**src/rtl/div_sequencer.sv**
```systemverilog
// Multi-cycle radix-2 restoring divide/remainder unit (DIV/DIVU/REM/REMU) that stalls EX while it iterates.
// Optional early-out for trivial cases is enabled by defining DIV_EARLY_OUT_EN.
module div_sequencer #(
    parameter int DATA_W = 32,
    parameter int CNT_W  = $clog2(DATA_W) + 1
) (
    input  logic              clk,
    input  logic              rst_n,
    input  logic              start,
    input  logic [1:0]        op,
    input  logic              flush,
    input  logic [DATA_W-1:0] dividend,
    input  logic [DATA_W-1:0] divisor,
    output logic              stall,
    output logic              busy,
    output logic              done,
    output logic [DATA_W-1:0] result
);

    typedef enum logic [1:0] {IDLE, CALC, FIX, DONE} state_t;

    state_t              state, state_nxt;
    logic [1:0]          op_r;
    logic                sign_a, sign_b, dvsr_zero;
    logic [DATA_W-1:0]   rem_r, quo_r, dvsr_r;
    logic [CNT_W-1:0]    cnt_r;

    function automatic logic [DATA_W-1:0] neg_val(input logic [DATA_W-1:0] v);
        return {DATA_W{1'b0}} - v;
    endfunction

    function automatic logic [DATA_W-1:0] abs_val(input logic signed [DATA_W-1:0] v,
                                                   input logic en);
        return (en && (v < 0)) ? neg_val(v) : v;
    endfunction

    logic                signed_in, accept, last_iter, sub_ok, signed_r;
    logic [DATA_W-1:0]   a_abs, b_abs, q_fix, r_fix;
    logic [DATA_W:0]     shifted, diff;
    logic                early_hit;
    logic [DATA_W-1:0]   early_result;

    assign signed_in = ~op[0];
    assign a_abs     = abs_val(dividend, signed_in);
    assign b_abs     = abs_val(divisor, signed_in);
    assign accept    = (state == IDLE) && start && !flush;
    assign last_iter = (cnt_r == CNT_W'(DATA_W - 1));

    // Iteration: the DATA_W+1-bit difference carries the borrow in its MSB
    assign shifted = {rem_r, quo_r[DATA_W-1]};
    assign diff    = shifted - {1'b0, dvsr_r};
    assign sub_ok  = ~diff[DATA_W];

    // Sign fix-up: a zero divisor keeps the all-ones quotient untouched
    assign signed_r = ~op_r[0];
    assign q_fix    = (signed_r && (sign_a ^ sign_b) && !dvsr_zero) ? neg_val(quo_r) : quo_r;
    assign r_fix    = (signed_r && sign_a) ? neg_val(rem_r) : rem_r;

`ifdef DIV_EARLY_OUT_EN
    logic b_is_zero, ovf, small;
    assign b_is_zero = (divisor == '0);
    assign ovf       = signed_in && (dividend == {1'b1, {(DATA_W-1){1'b0}}}) && (divisor == '1);
    assign small     = (a_abs < b_abs);
    assign early_hit = b_is_zero || ovf || small;
    always_comb begin
        early_result = '0;
        if (b_is_zero)
            early_result = op[1] ? dividend : '1;
        else if (ovf)
            early_result = op[1] ? '0 : dividend;
        else if (small)
            early_result = op[1] ? dividend : '0;
    end
`else
    assign early_hit    = 1'b0;
    assign early_result = '0;
`endif

    always_comb begin
        state_nxt = state;
        case (state)
            IDLE: if (start) state_nxt = early_hit ? DONE : CALC;
            CALC: if (last_iter) state_nxt = FIX;
            FIX:  state_nxt = DONE;
            DONE: state_nxt = IDLE;
            default: state_nxt = IDLE;
        endcase
        if (flush) state_nxt = IDLE;
    end

    assign stall = accept || (state == CALC) || (state == FIX);

    always_ff @(posedge clk or negedge rst_n) begin
        if (!rst_n) begin
            state     <= IDLE;
            busy      <= 1'b0;
            done      <= 1'b0;
            result    <= '0;
            op_r      <= '0;
            sign_a    <= 1'b0;
            sign_b    <= 1'b0;
            dvsr_zero <= 1'b0;
            rem_r     <= '0;
            quo_r     <= '0;
            dvsr_r    <= '0;
            cnt_r     <= '0;
        end else begin
            state <= state_nxt;
            busy  <= (state_nxt == CALC) || (state_nxt == FIX);
            done  <= (state_nxt == DONE);
            if (accept) begin
                op_r      <= op;
                sign_a    <= signed_in & dividend[DATA_W-1];
                sign_b    <= signed_in & divisor[DATA_W-1];
                dvsr_zero <= (divisor == '0);
                rem_r     <= '0;
                quo_r     <= a_abs;
                dvsr_r    <= b_abs;
                cnt_r     <= '0;
                if (early_hit) result <= early_result;
            end else if (!flush && state == CALC) begin
                rem_r <= sub_ok ? diff[DATA_W-1:0] : shifted[DATA_W-1:0];
                quo_r <= {quo_r[DATA_W-2:0], sub_ok};
                cnt_r <= cnt_r + CNT_W'(1);
            end else if (!flush && state == FIX) begin
                result <= op_r[1] ? r_fix : q_fix;
            end
        end
    end

endmodule

```
**config.mk**
```make
export PLATFORM = ihp-sg13g2
export DESIGN_NAME = div_sequencer
export DESIGN_NICKNAME = d
export VERILOG_FILES = /design/src/rtl/div_sequencer.sv
export SDC_FILE = /design/constraint.sdc
export NUM_CORES = 1
export LEC_CHECK = 0
export ABC_AREA = 1
export BUFFER_PORTS_ARGS = -buffer_cell sg13g2_buf_2
export CORE_ASPECT_RATIO = 0.5
export CORE_MARGIN = 25
export CORE_UTILIZATION = 56
export CTS_BUF_LIST = sg13g2_buf_4
export CTS_CLUSTER_DIAMETER = 30
export CTS_CLUSTER_SIZE = 5
export DETAILED_ROUTE_END_ITERATION = 10
export HOLD_SLACK_MARGIN = 0.15
export PLACE_DENSITY = 0.89
export SETUP_SLACK_MARGIN = 0.5
export SYNTH_ARGS = -nofsm -noshare
export SYNTH_HDL_FRONTEND = slang
export SYNTH_SLANG_ARGS = --single-unit
```
**constraint.sdc**
```tcl
create_clock -name clk -period 2.81 [get_ports clk]
set_clock_uncertainty 0.05 [all_clocks]
set_input_delay 0.4215 -clock clk [delete_from_list [all_inputs] [get_ports clk]]
set_output_delay 0.4215 -clock clk [all_outputs]
set_load 0.01 [all_outputs]
```
-- Word-level counts from Yosys, hierarchy flattened
Cells that the tools add are included.
- bitwise gates (word level): 8
- magnitude comparators: 2
- equality and inequality tests: 7
- reduce and logical (&&, ||, !) cells: 18
- $add $sub $neg: 6
- mux-type cells: 19
- operators with widths (kind ; number):
    $mux W32 ; 13
    $sub A1 B32 Y32 const A ; 4
    $lt A32 B1 Y1 const B ; 2
    $sub A33 B32 Y33 ; 1
    $logic_not A32 Y1 ; 1
    $mux W6 ; 2
    $logic_and A1 B1 Y1 ; 9
    $eq A2 B2 Y1 const B ; 4
    $pmux W2 S4 ; 1
    $add A6 B1 Y6 const B ; 1
    $eq A6 B5 Y1 const B ; 1
    $mux W2 ; 3
    $not A1 Y1 ; 5
    $eq A2 B1 Y1 const B ; 2
    $logic_or A1 B1 Y1 ; 3
    $reduce_and A3 Y1 ; 1
    $and A1 B1 Y1 ; 2
    $logic_not A1 Y1 ; 2
    $logic_not A2 Y1 ; 1
    $reduce_bool A2 Y1 ; 1
    $xor A1 B1 Y1 ; 1
- register bits after elaboration: 143
- input port bits: 70

-- Logic depth before layout (Yosys ltp)
Gate-level depths: netlist of run 1.
- depth in word-level cells: 8
- depth in mapped cells: 40

-- Least setup slack after synthesis of run 1
Ideal clock, no wire load.
- kind: in2reg
- start point: input port dividend[1]
- end point: register quo_r[30]
- arrival: 2874 ps
- required time: 2638 ps
- setup slack: -236 ps
- stages on the path: 31
- setup time: 122 ps
- path buffers: 0
- path through: nor2_2 > nand3b_1 > nor2_2 > inv_1 > nor3_1 > nand2b_1 > or2_2 > nor2_2 > inv_1 > nor3_1 > nand2b_1 > nor2_1 > inv_1 > nor2_2 > inv_1 > nor3_1 > nand3_1 > nor2_1 > nand2_1 > nor2_1 > inv_1 > nor3_1 > nand2_1 > nor2_1 > inv_1 > nor2_1 > nand3_1 > nand2_1 > xnor2_1 > o21ai_1 > o21ai_1
- longest elaborated chain between the ends: 4
- elaborated cells on any way between the ends: 5
- classes of those cells: add/sub (1); order compare (1); mux (2); reduce/logical (1)
- ends and longest elaborated chain (item ; RTL line ; source):
    from (decl) ; 12 ; input logic [DATA_W-1:0] dividend,
    $lt A32 B1 Y1 ; 34 ; return (en && (v < 0)) ? neg_val(v) : v;
    $logic_and A1 B1 Y1 ; 34 ;
    $mux W32 (*) ; 34 ;
    $mux W32 (*) ; 111 ; if (accept) begin
    to (signal assigned) ; 117 ; quo_r <= a_abs;
    to (signal assigned) ; 123 ; quo_r <= {quo_r[DATA_W-2:0], sub_ok};
    to (decl) ; 25 ; logic [DATA_W-1:0] rem_r, quo_r, dvsr_r;
Mark *: on every way between the ends. The rest lies on a longest branch, timed or not.
A chain may end at the register's enable or synchronous reset.

-- Worst setup path after layout of run 1
- start point: register rem_r[0]
- end point: register rem_r[11]
- longest elaborated chain between the ends: 4
- ends and longest elaborated chain (item ; RTL line ; source):
    from (decl) ; 25 ;
    from (signal assigned) ; 122 ; rem_r <= sub_ok ? diff[DATA_W-1:0] : shifted[DATA_W-1:0];
    $sub A33 B32 Y33 ; 51 ; assign diff = shifted - {1'b0, dvsr_r};
    $mux W32 ; 122 ;
    $mux W32 ; 121 ; end else if (!flush && state == CALC) begin
    $mux W32 ; 111 ;
Every way passes these cells. The select of a mux whose other input is x is not followed.

==> impl_metrics.ini, run 1 <==
[status]
outcome = complete, but fails checks
violations = max-fanout violations, negative setup slack

[logic_synthesis]
synthTopCellsByArea = dfrbpq_1, a21oi_1, o21ai_1
synth_nets = 1510
syn_inst = 1440
synth_area_sq_um = 19200
postSynthAreaPerCell_sq_um = 13.4
seq_area_frac_synth_pct = 36.4
synth_cell_types = 33
yosys.area.top_type = dfrbpq_1
synth_top_area_share_pct = 36.4
synth-seq-cells = 143
yosys_warnings = 1

[floorplan]
core_area_sq_um = 33600
fp.dieH_microns = 181
start_util_pct = 57.2
dieArea_sq_um = 56500
die_w_microns = 312
row_count = 34
n_tap_cell = 0
io_pins = 105

[sta]
worst_slack_ns = -1.05
whs_ns = 0.193
final.period_utilization_pct = 137
max_freq_mhz = 259
hold_violations = 0
maxSlewHeadroom_pct = 84.2
rsz0062_at_grt = true
tightestPinTransition_ns = 0.396
setup_viol_count_final = 52
fin_crit_ns = 3.86
drv_fanout = 1
maxSlewViolCount = 0

[drt]
totalWireLength_microns = 59200
metal2_length_microns = 25100
dr_wl_metal4_microns = 10800
vias = 13600
first_pass_iters = 5
ant_nets = 0
drt-vias-per-instance = 7.11
avgRoutedWirePerCell_microns = 31.0
drc = 0
metal3_length_microns = 22400
drtIter0Drc = 1784

[cells_and_area]
nNetsFinal = 1970
fin_cells = 1913
fillCellCount = 1287
n_antenna_cell = 0
area_delta_synth_final_pct = 21.8
fin_util_pct = 69.7
layout-drive-gt1-share_pct = 20.3
mostFrequentLayoutCells = buf_1, o21ai_1, a21oi_1, nand2_1, inv_1
layout_commonest_cell = buf_1

[worst_setup_path]
cp-start-kind = flip-flop
cp_slowest_cell = dfrbpq_2
crit_type = reg2reg
crit_arrival_ns = 4.08
critPathCaptureType = flip-flop
crit_top_cell = nand2_2
cp.required_ns = 3.03
crit_path_max_incr_delay_ns = 0.23
crit_fanout = 7

[placement]
placedCellCount = 1767
globalplace.congestion = 0.487
port_buffers = 104
hpwl_microns = 34200
post-place-ws_ns = -0.622

[grt]
antenna_found_initial = 0
first_global_vias = 10700
grt_pass1_wl_microns = 70700
grt-ovfl-total = 0
grt_start_max_net_pins = 17
grtUsageTotal_pct = 10.2

[clocking]
clock_sinks = 143
clockBufferDepth = 3
cts_tree = done
clk_latency_ns = 0.41
clockRootBuffer = buf_4
numCtsBuffers = 49
clkTransAtPathRegs_ns = 0.05
htreeDepth = 5

[job]
max_cap_violations = 0

[power_and_ir_drop]
peakVddDrop_uv = 16200
p_total_uw = 9220
power_density_nw_per_um2 = 394
p_leak_uw = 0.858

[worst_hold_path]
hold_class = in2reg
==> critical path: cells and delay by family, from the launching register on <==
kind                   cells  cell delay (ns)
buffers and inverters      4             0.31
AOI/OAI and AO/OA          3             0.36
and+or+nand+nor           31             2.74
DFF                        1             0.23
==> metal layers <==
metal   vias up  GRT usage (%)  share of wire, %
Metal5        -              0               1.5
Metal4      131          0.180                18
Metal1     5763              -                 -
Metal3     1674           16.3                38
Metal2     6033           25.4                42
==> sequential cells by signal, indices dropped and copies added, names as in the netlist <==
signal and count:
busy 1, cnt_r 6, done 1, dvsr_r 32, dvsr_zero 1, op_r 2, quo_r 32, rem_r 32
result 32, sign_a 1, sign_b 1, state 2
==> path summary, 6_finish.rpt <==
check / startpoint / endpoint / slack, ns / cells past startpoint
hold / removal: op[1] / op_r[1]$_DFFE_PN0P_ / 0.19 / 3
setup reg to reg: rem_r[0]$_DFFE_PN0P_ / rem_r[11]$_DFFE_PN0P_ / -1.05 / 38
setup / recovery: rem_r[0]$_DFFE_PN0P_ / rem_r[11]$_DFFE_PN0P_ / -1.05 / 38
max in group asynchronous: rst_n / result[22]$_DFFE_PN0P_ / 1.64 / 5
hold reg to reg: cnt_r[4]$_DFFE_PN0P_ / cnt_r[4]$_DFFE_PN0P_ / 0.25 / 2
min in group asynchronous: rst_n / dvsr_r[14]$_DFFE_PN0P_ / 0.23 / 1
==> cell usage after synthesis <==
master,number
xor2_1,19
nand3b_1,12
inv_1,148
nand2_1,180
or2_2,2
buf_2,2
mux2_1,12
and2_1,2
nor2_2,29
nor2b_1,7
dlygate4sd2_1,1
nor3_2,6
dfrbpq_1,143
a21oi_1,194
inv_4,3
o21ai_1,174
nand4_1,1
buf_4,4
buf_8,43
nand2_2,22
buf_1,37
a21oi_2,4
a221oi_1,3
nand3_1,85
nor3_1,15
xnor2_1,67
nor2_1,120
buf_16,2
a21o_1,13
inv_2,21
a22oi_1,27
nand2b_1,40
nor4_2,2
==> final cells by class <==
type,instances,area (sq um),area share (%)
clock buffers,49,711,3.03
clock inverters,15,81.6,0.348
inverters,172,1070,4.54
multi-input cells,1036,10200,43.4
flip-flops and latches,143,7010,29.9
repair buffers,498,4400,18.8
==> metrics by stage <==
| step | TNS [ns] | cell area (sq um) |
|---|---|---|
| finish | -39.65 | 23400 |
| global route | -49.29 | 23400 |
| CTS | -15.44 | 22300 |
| detailed placement | -22.01 | 21300 |
| global placement | -11.61 | 21300 |
| floorplan | -3.50 | 19400 |
==> report_power, final <==
part | switching (uW) | internal [uW]
sequential | 442 | 3440
clock | 630 | 654
combinational | 2390 | 1660
==> cells by family after synthesis <==
logic type | after synthesis | synth area share (%)
muxes | 12 | 1.13
buffers and inverters | 261 | 12.8
xor gates and xnor gates | 86 | 6.49
AOI/OAI and AO/OA | 415 | 20.3
and+or+nand+nor | 523 | 22.9
DFF | 143 | 36.4
==> repair_timing <==
action,4_1_cts,5_1_grt
hold buffers,1,0
hold endpoints to repair,1,0
pin swaps,38,63
gates resized for setup,41,82
setup buffers,11,70
setup endpoints to repair,76,86
Power figures use the tool's default switching activity.
==> run 2: changes to the inputs <==
ABC_AREA = unset   (was 1)
SETUP_SLACK_MARGIN = 0.05   (was 0.5)
==> run 2 against run 1 <==
  * The run ends with max-fanout violations unresolved
  * Sequential power down 3%
  * Maximum frequency up 49%
  * Worst hold slack lost 0.0047 ns
  * Global-route usage shrank 0.61 points
  * Highest routed layer unchanged
==> impl_metrics.ini, run 2 <==
[status]
outcome = complete, but fails checks
violations = max-fanout violations

[drt]
first_pass_iters = 5
totalWireLength_microns = 43800
metal2_length_microns = 22300
drt-vias-per-instance = 6.65
drtIter0Drc = 900
drc = 0
avgRoutedWirePerCell_microns = 26.8
dr_wl_metal4_microns = 3380
metal3_length_microns = 18100
vias = 10900
ant_nets = 0

[placement]
hpwl_microns = 34400
placedCellCount = 1561
port_buffers = 104
globalplace.congestion = 0.489
post-place-ws_ns = 0.0680

[cells_and_area]
fin_cells = 1632
fin_util_pct = 62.0
area_delta_synth_final_pct = 6.38
mostFrequentLayoutCells = nand2_1, o21ai_1, dfrbpq_1, buf_1, xnor2_1
layout-drive-gt1-share_pct = 10.8
nNetsFinal = 1689
n_antenna_cell = 0
layout_commonest_cell = nand2_1

[logic_synthesis]
yosys.area.top_type = dfrbpq_1
seq_area_frac_synth_pct = 35.1
synth-seq-cells = 143
yosysMostFrequentCell = nand2_1
synth_common_cells = nand2_1, o21ai_1, dfrbpq_1
synth_cell_types = 36
synthTopCellsByArea = dfrbpq_1, o21ai_1, xnor2_1
synth_ff_type = dfrbpq_1
syn_inst = 1451
postSynthAreaPerCell_sq_um = 13.7
synth_nets = 1521
yosys_warnings = 1
synth_top_area_share_pct = 35.1
synth_area_sq_um = 19900

[clocking]
clockRootBuffer = buf_4
cts_tree = done
clkTransAtPathRegs_ns = 0.04
clockBufferDepth = 3
cts-resized-gates = 0
numCtsBuffers = 49
clock_sinks = 143
clk_latency_ns = 0.39
htreeDepth = 5

[floorplan]
core_area_sq_um = 34200
n_tap_cell = 0
row_count = 34
io_pins = 105
die_w_microns = 317
fp.dieH_microns = 183
dieArea_sq_um = 58100
start_util_pct = 58.2

[worst_setup_path]
critPathCaptureType = flip-flop
rr_worst_depth = 14
crit_fanout = 8
cp.required_ns = 3.03
regToRegEndpoint = result[31]$_DFFE_PN0P_
crit_type = reg2reg
cp-start-kind = flip-flop
r2r-start = rem_r[0]$_DFFE_PN0P_
crit_arrival_ns = 2.81
r2r_slack_ns = 0.21

[sta]
maxSlewHeadroom_pct = 78.8
tightestPinTransition_ns = 0.532
max_freq_mhz = 385
hold_violations = 0
worst_slack_ns = 0.213
rsz0062_at_grt = false
whs_ns = 0.189
fin_crit_ns = 2.60
drv_fanout = 1
final.period_utilization_pct = 92.4
final.setup.tns_ns = 0
setup_viol_count_final = 0
maxSlewViolCount = 0

[grt]
antenna_found_initial = 0
first_global_vias = 10300
grt-ovfl-total = 0
grtUsageTotal_pct = 9.62
grt_start_max_net_pins = 17
grt_pass1_wl_microns = 68600

[power_and_ir_drop]
peakVddDrop_uv = 5770
p_leak_uw = 0.949
power_density_nw_per_um2 = 393

[worst_hold_path]
hold_class = in2reg
hold_depth = 3
holdPathEnd = dvsr_r[31]$_DFFE_PN0P_
min_from = divisor[31]

[job]
max_cap_violations = 0
[run 2: logic make-up (layout without fill, tap and decap cells)]
group / count (synthesis) / count (layout) / synth area share (%)
DFF: 143 / 143 / 35.1
xor gates and xnor gates: 175 / 175 / 12.7
and+or+nand+nor: 556 / 556 / 23.7
AOI/OAI and AO/OA: 362 / 362 / 17.4
muxes: 11 / 11 / 1.00
buffers and inverters: 204 / 385 / 10.1
[run 2: how the worst max path moves through the flow]
stage                     depth (start not counted)                  from                      to  slack [ns]
after global routing                             14  rem_r[0]$_DFFE_PN0P_  result[31]$_DFFE_PN0P_        0.04
after CTS                                        13  rem_r[0]$_DFFE_PN0P_  result[31]$_DFFE_PN0P_        0.13
after floorplan                                  14            divisor[1]  dvsr_r[29]$_DFFE_PN0P_        0.37
after global placement                           13            divisor[1]  dvsr_r[29]$_DFFE_PN0P_        0.13
final                                            14  rem_r[0]$_DFFE_PN0P_  result[31]$_DFFE_PN0P_        0.21
after detailed placement                         13            divisor[1]  dvsr_r[30]$_DFFE_PN0P_        0.07
[run 2: report_power, final]
part | switching [uW] | internal, uW
logic | 1930 | 1410
clock network | 582 | 653
registers | 418 | 3340
total | 2930 | 5410
[run 2: area by class of cell]
cell class / count / area (sq um)
Clock buffer: 49 / 711
Inverter: 69 / 377
Timing Repair Buffer: 252 / 2110
Fill cell: 1682 / 13000
Clock inverter: 15 / 81.6
Sequential cell: 143 / 7010
Multi-Input combinational cell: 1104 / 10900
[run 2: worst max-delay path, stage by stage (launching register included)]
cell	delay, ns
dfrbpq_1	0.20
buf_1	0.18
or4_1	0.33
nor4_2	0.18
nand4_1	0.20
nor4_2	0.17
and3_1	0.23
nand3_1	0.10
buf_4	0.10
nor4_2	0.15
nor2b_2	0.18
a21oi_1	0.09
xnor2_1	0.12
a21oi_1	0.10
mux2_1	0.10
[run 2: timing repair]
item	in CTS	in global routing
endpoints found under the hold margin	2	1
hold buffers	1	1
setup buffers	0	5
endpoints found under the setup margin	0	3
[run 2: metal layers]
| metal | global-route usage (%) | share of wire, % | vias to the layer above |
|---|---|---|---|
| Metal5 | 0 | 0.037 | - |
| Metal3 | 14.0 | 41 | 590 |
| Metal1 | - | - | 5271 |
| Metal4 | 0.805 | 7.7 | 4 |
| Metal2 | 25.0 | 51 | 4994 |
[run 2: metrics by stage]
stage / power (uW) / area (sq um)
5_1_grt: 8770 / 21200
3_3_place_gp: 6790 / 20300
3_5_place_dp: 6990 / 20300
4_1_cts: 8230 / 21200
2_1_floorplan: 6420 / 19900
6_report: 8340 / 21200
==> run 3: changes to the inputs <==
==> constraint.sdc (replaced) <==
create_clock -name clk -period 2.81 [get_ports clk]
set_clock_uncertainty 0.05 [all_clocks]
set_input_delay 0.7025 -clock clk [delete_from_list [all_inputs] [get_ports clk]]
set_output_delay 0.7025 -clock clk [all_outputs]
set_load 0.01 [all_outputs]
==> run 3 against run 2 <==
  * Maximum frequency up 0.31%
  * Clock power about the same
  * Non-clock buffer count grew 8
  * Utilization grew 0.13 points
  * Via count increased by 0.16%
  * Highest routed layer unchanged
  * The run still ends with max-fanout violations unresolved
  * Largest power group unchanged
  * Critical path depth shrank 2
  * Setup slack gained 0.0080 ns
==> impl_metrics.ini, run 3 (synthesis gave the netlist of run 2 again) <==
[status]
outcome = complete, but fails checks
violations = max-fanout violations

[sta]
final.period_utilization_pct = 92.2
rsz0062_at_grt = false
maxSlewViolCount = 0
setup_viol_count_final = 0
whs_ns = 0.237
drv_fanout = 1
worst_slack_ns = 0.221
maxSlewHeadroom_pct = 77.9
max_freq_mhz = 386
tightestPinTransition_ns = 0.554
fin_crit_ns = 2.59
hold_violations = 0

[floorplan]
dieArea_sq_um = 58100
row_count = 34
die_w_microns = 317
core_area_sq_um = 34200
fp.dieH_microns = 183
io_pins = 105
start_util_pct = 58.2
n_tap_cell = 0

[grt]
grt-ovfl-total = 0
grt_start_max_net_pins = 17
grt_pass1_wl_microns = 69700
first_global_vias = 10300
grtUsageTotal_pct = 9.83
antenna_found_initial = 0

[job]
max_cap_violations = 0

[cells_and_area]
layout_commonest_cell = nand2_1
nNetsFinal = 1697
multi_input_area_sq_um = 10900
mostFrequentLayoutCells = nand2_1, o21ai_1, buf_1, dfrbpq_1, xnor2_1
regArea_sq_um = 7010
fillCellCount = 1699
n_antenna_cell = 0
area_delta_synth_final_pct = 6.60
layout-drive-gt1-share_pct = 10.7

[worst_setup_path]
cp_num_buf_inv = 0
cp_slowest_cell = or4_1
crit_arrival_ns = 2.81
cp.required_ns = 3.03
critPathCaptureType = flip-flop
critical_path.top_delay_family = simple AND/OR/NAND/NOR gates
crit_fanout = 7
crit_type = reg2reg
crit_top_cell = nor4_2
cp-start-kind = flip-flop
crit_path_max_incr_delay_ns = 0.32
path_cells = or4_1 -> nor4_2 -> nand4_1 -> nor4_2 -> and3_1 -> nand3_1 -> nor4_2 -> nor2b_2 -> a21oi_1 -> xnor2_1 -> a21oi_1 -> mux2_1

[power_and_ir_drop]
power_density_nw_per_um2 = 391
peakVddDrop_uv = 14200
p_leak_uw = 0.940
p_total_uw = 8320

[placement]
globalplace.congestion = 0.485
hpwl_microns = 34400
post-place-ws_ns = -0.106
port_buffers = 104

[drt]
ant_nets = 0
first_pass_iters = 5
drt-vias-per-instance = 6.63
metal2_length_microns = 22700
drc = 0
dr_wl_metal4_microns = 3300
vias = 10900
totalWireLength_microns = 44400
drtIter0Drc = 777
metal3_length_microns = 18400
avgRoutedWirePerCell_microns = 27.1

[clocking]
numCtsBuffers = 49
clkTransAtPathRegs_ns = 0.04
htreeDepth = 5
clk_latency_ns = 0.39
clockBufferDepth = 3
clock_sinks = 143
cts_tree = done
hold_buffers = 0
clockRootBuffer = buf_4

[worst_hold_path]
hold_class = reg2reg
## run 3: routing by layer
| metal | part of all wire, % | track usage, % |
|---|---|---|
| Metal2 | 51 | 25.9 |
| Metal3 | 41 | 14.4 |
| Metal4 | 7.4 | 0.406 |
| Metal5 | 0.097 | 0 |
## run 3: path summary, 6_finish.rpt
kind	from	cells after the start	slack (ns)	endpoint
max in group asynchronous	rst_n	4	1.46	quo_r[2]$_DFFE_PN0P_
min in group asynchronous	rst_n	2	0.63	result[28]$_DFFE_PN0P_
max reg2reg	rem_r[3]$_DFFE_PN0P_	12	0.22	result[31]$_DFFE_PN0P_
min reg2reg	result[8]$_DFFE_PN0P_	2	0.24	result[8]$_DFFE_PN0P_
min	result[8]$_DFFE_PN0P_	2	0.24	result[8]$_DFFE_PN0P_
max	rem_r[3]$_DFFE_PN0P_	12	0.22	result[31]$_DFFE_PN0P_
## run 3: area by class of cell
class                   count  area share (%)
clock buffers              49            3.35
clock inverters            15           0.384
inverters                  69            1.78
multi-input cells        1104            51.5
flip-flops and latches    143            33.0
repair buffers            260            10.1
## run 3: tightest hold or removal path, cell delays in order, from the launching register on
cell and delay (ns):
dfrbpq_1 0.18, nand2_1 0.04, o21ai_1 0.04
## run 3: report_power, final
part	total, uW	switching (uW)	internal [uW]
clock network	1230	572	653
logic	3310	1900	1400
registers	3790	442	3340
## run 3: timing repair
| action | 4_1_cts | 5_1_grt |
|---|---|---|
| resized for setup | 0 | 1 |
| setup endpoints to repair | 0 | 4 |
| hold endpoints to repair | 0 | 0 |
| setup buffers | 0 | 2 |
## run 3: stage by stage
stage / area (sq um) / utilization (%) / std cells / TNS, ns
2_1_floorplan: 19900 / - / 1451 / 0
3_3_place_gp: 20400 / 59.7 / 1574 / -0.00607
3_5_place_dp: 20400 / 59.7 / 1574 / -0.444
4_1_cts: 21200 / 62.0 / 1638 / 0
5_1_grt: 21300 / 62.1 / 1640 / 0
6_report: 21300 / 62.1 / 1640 / 0
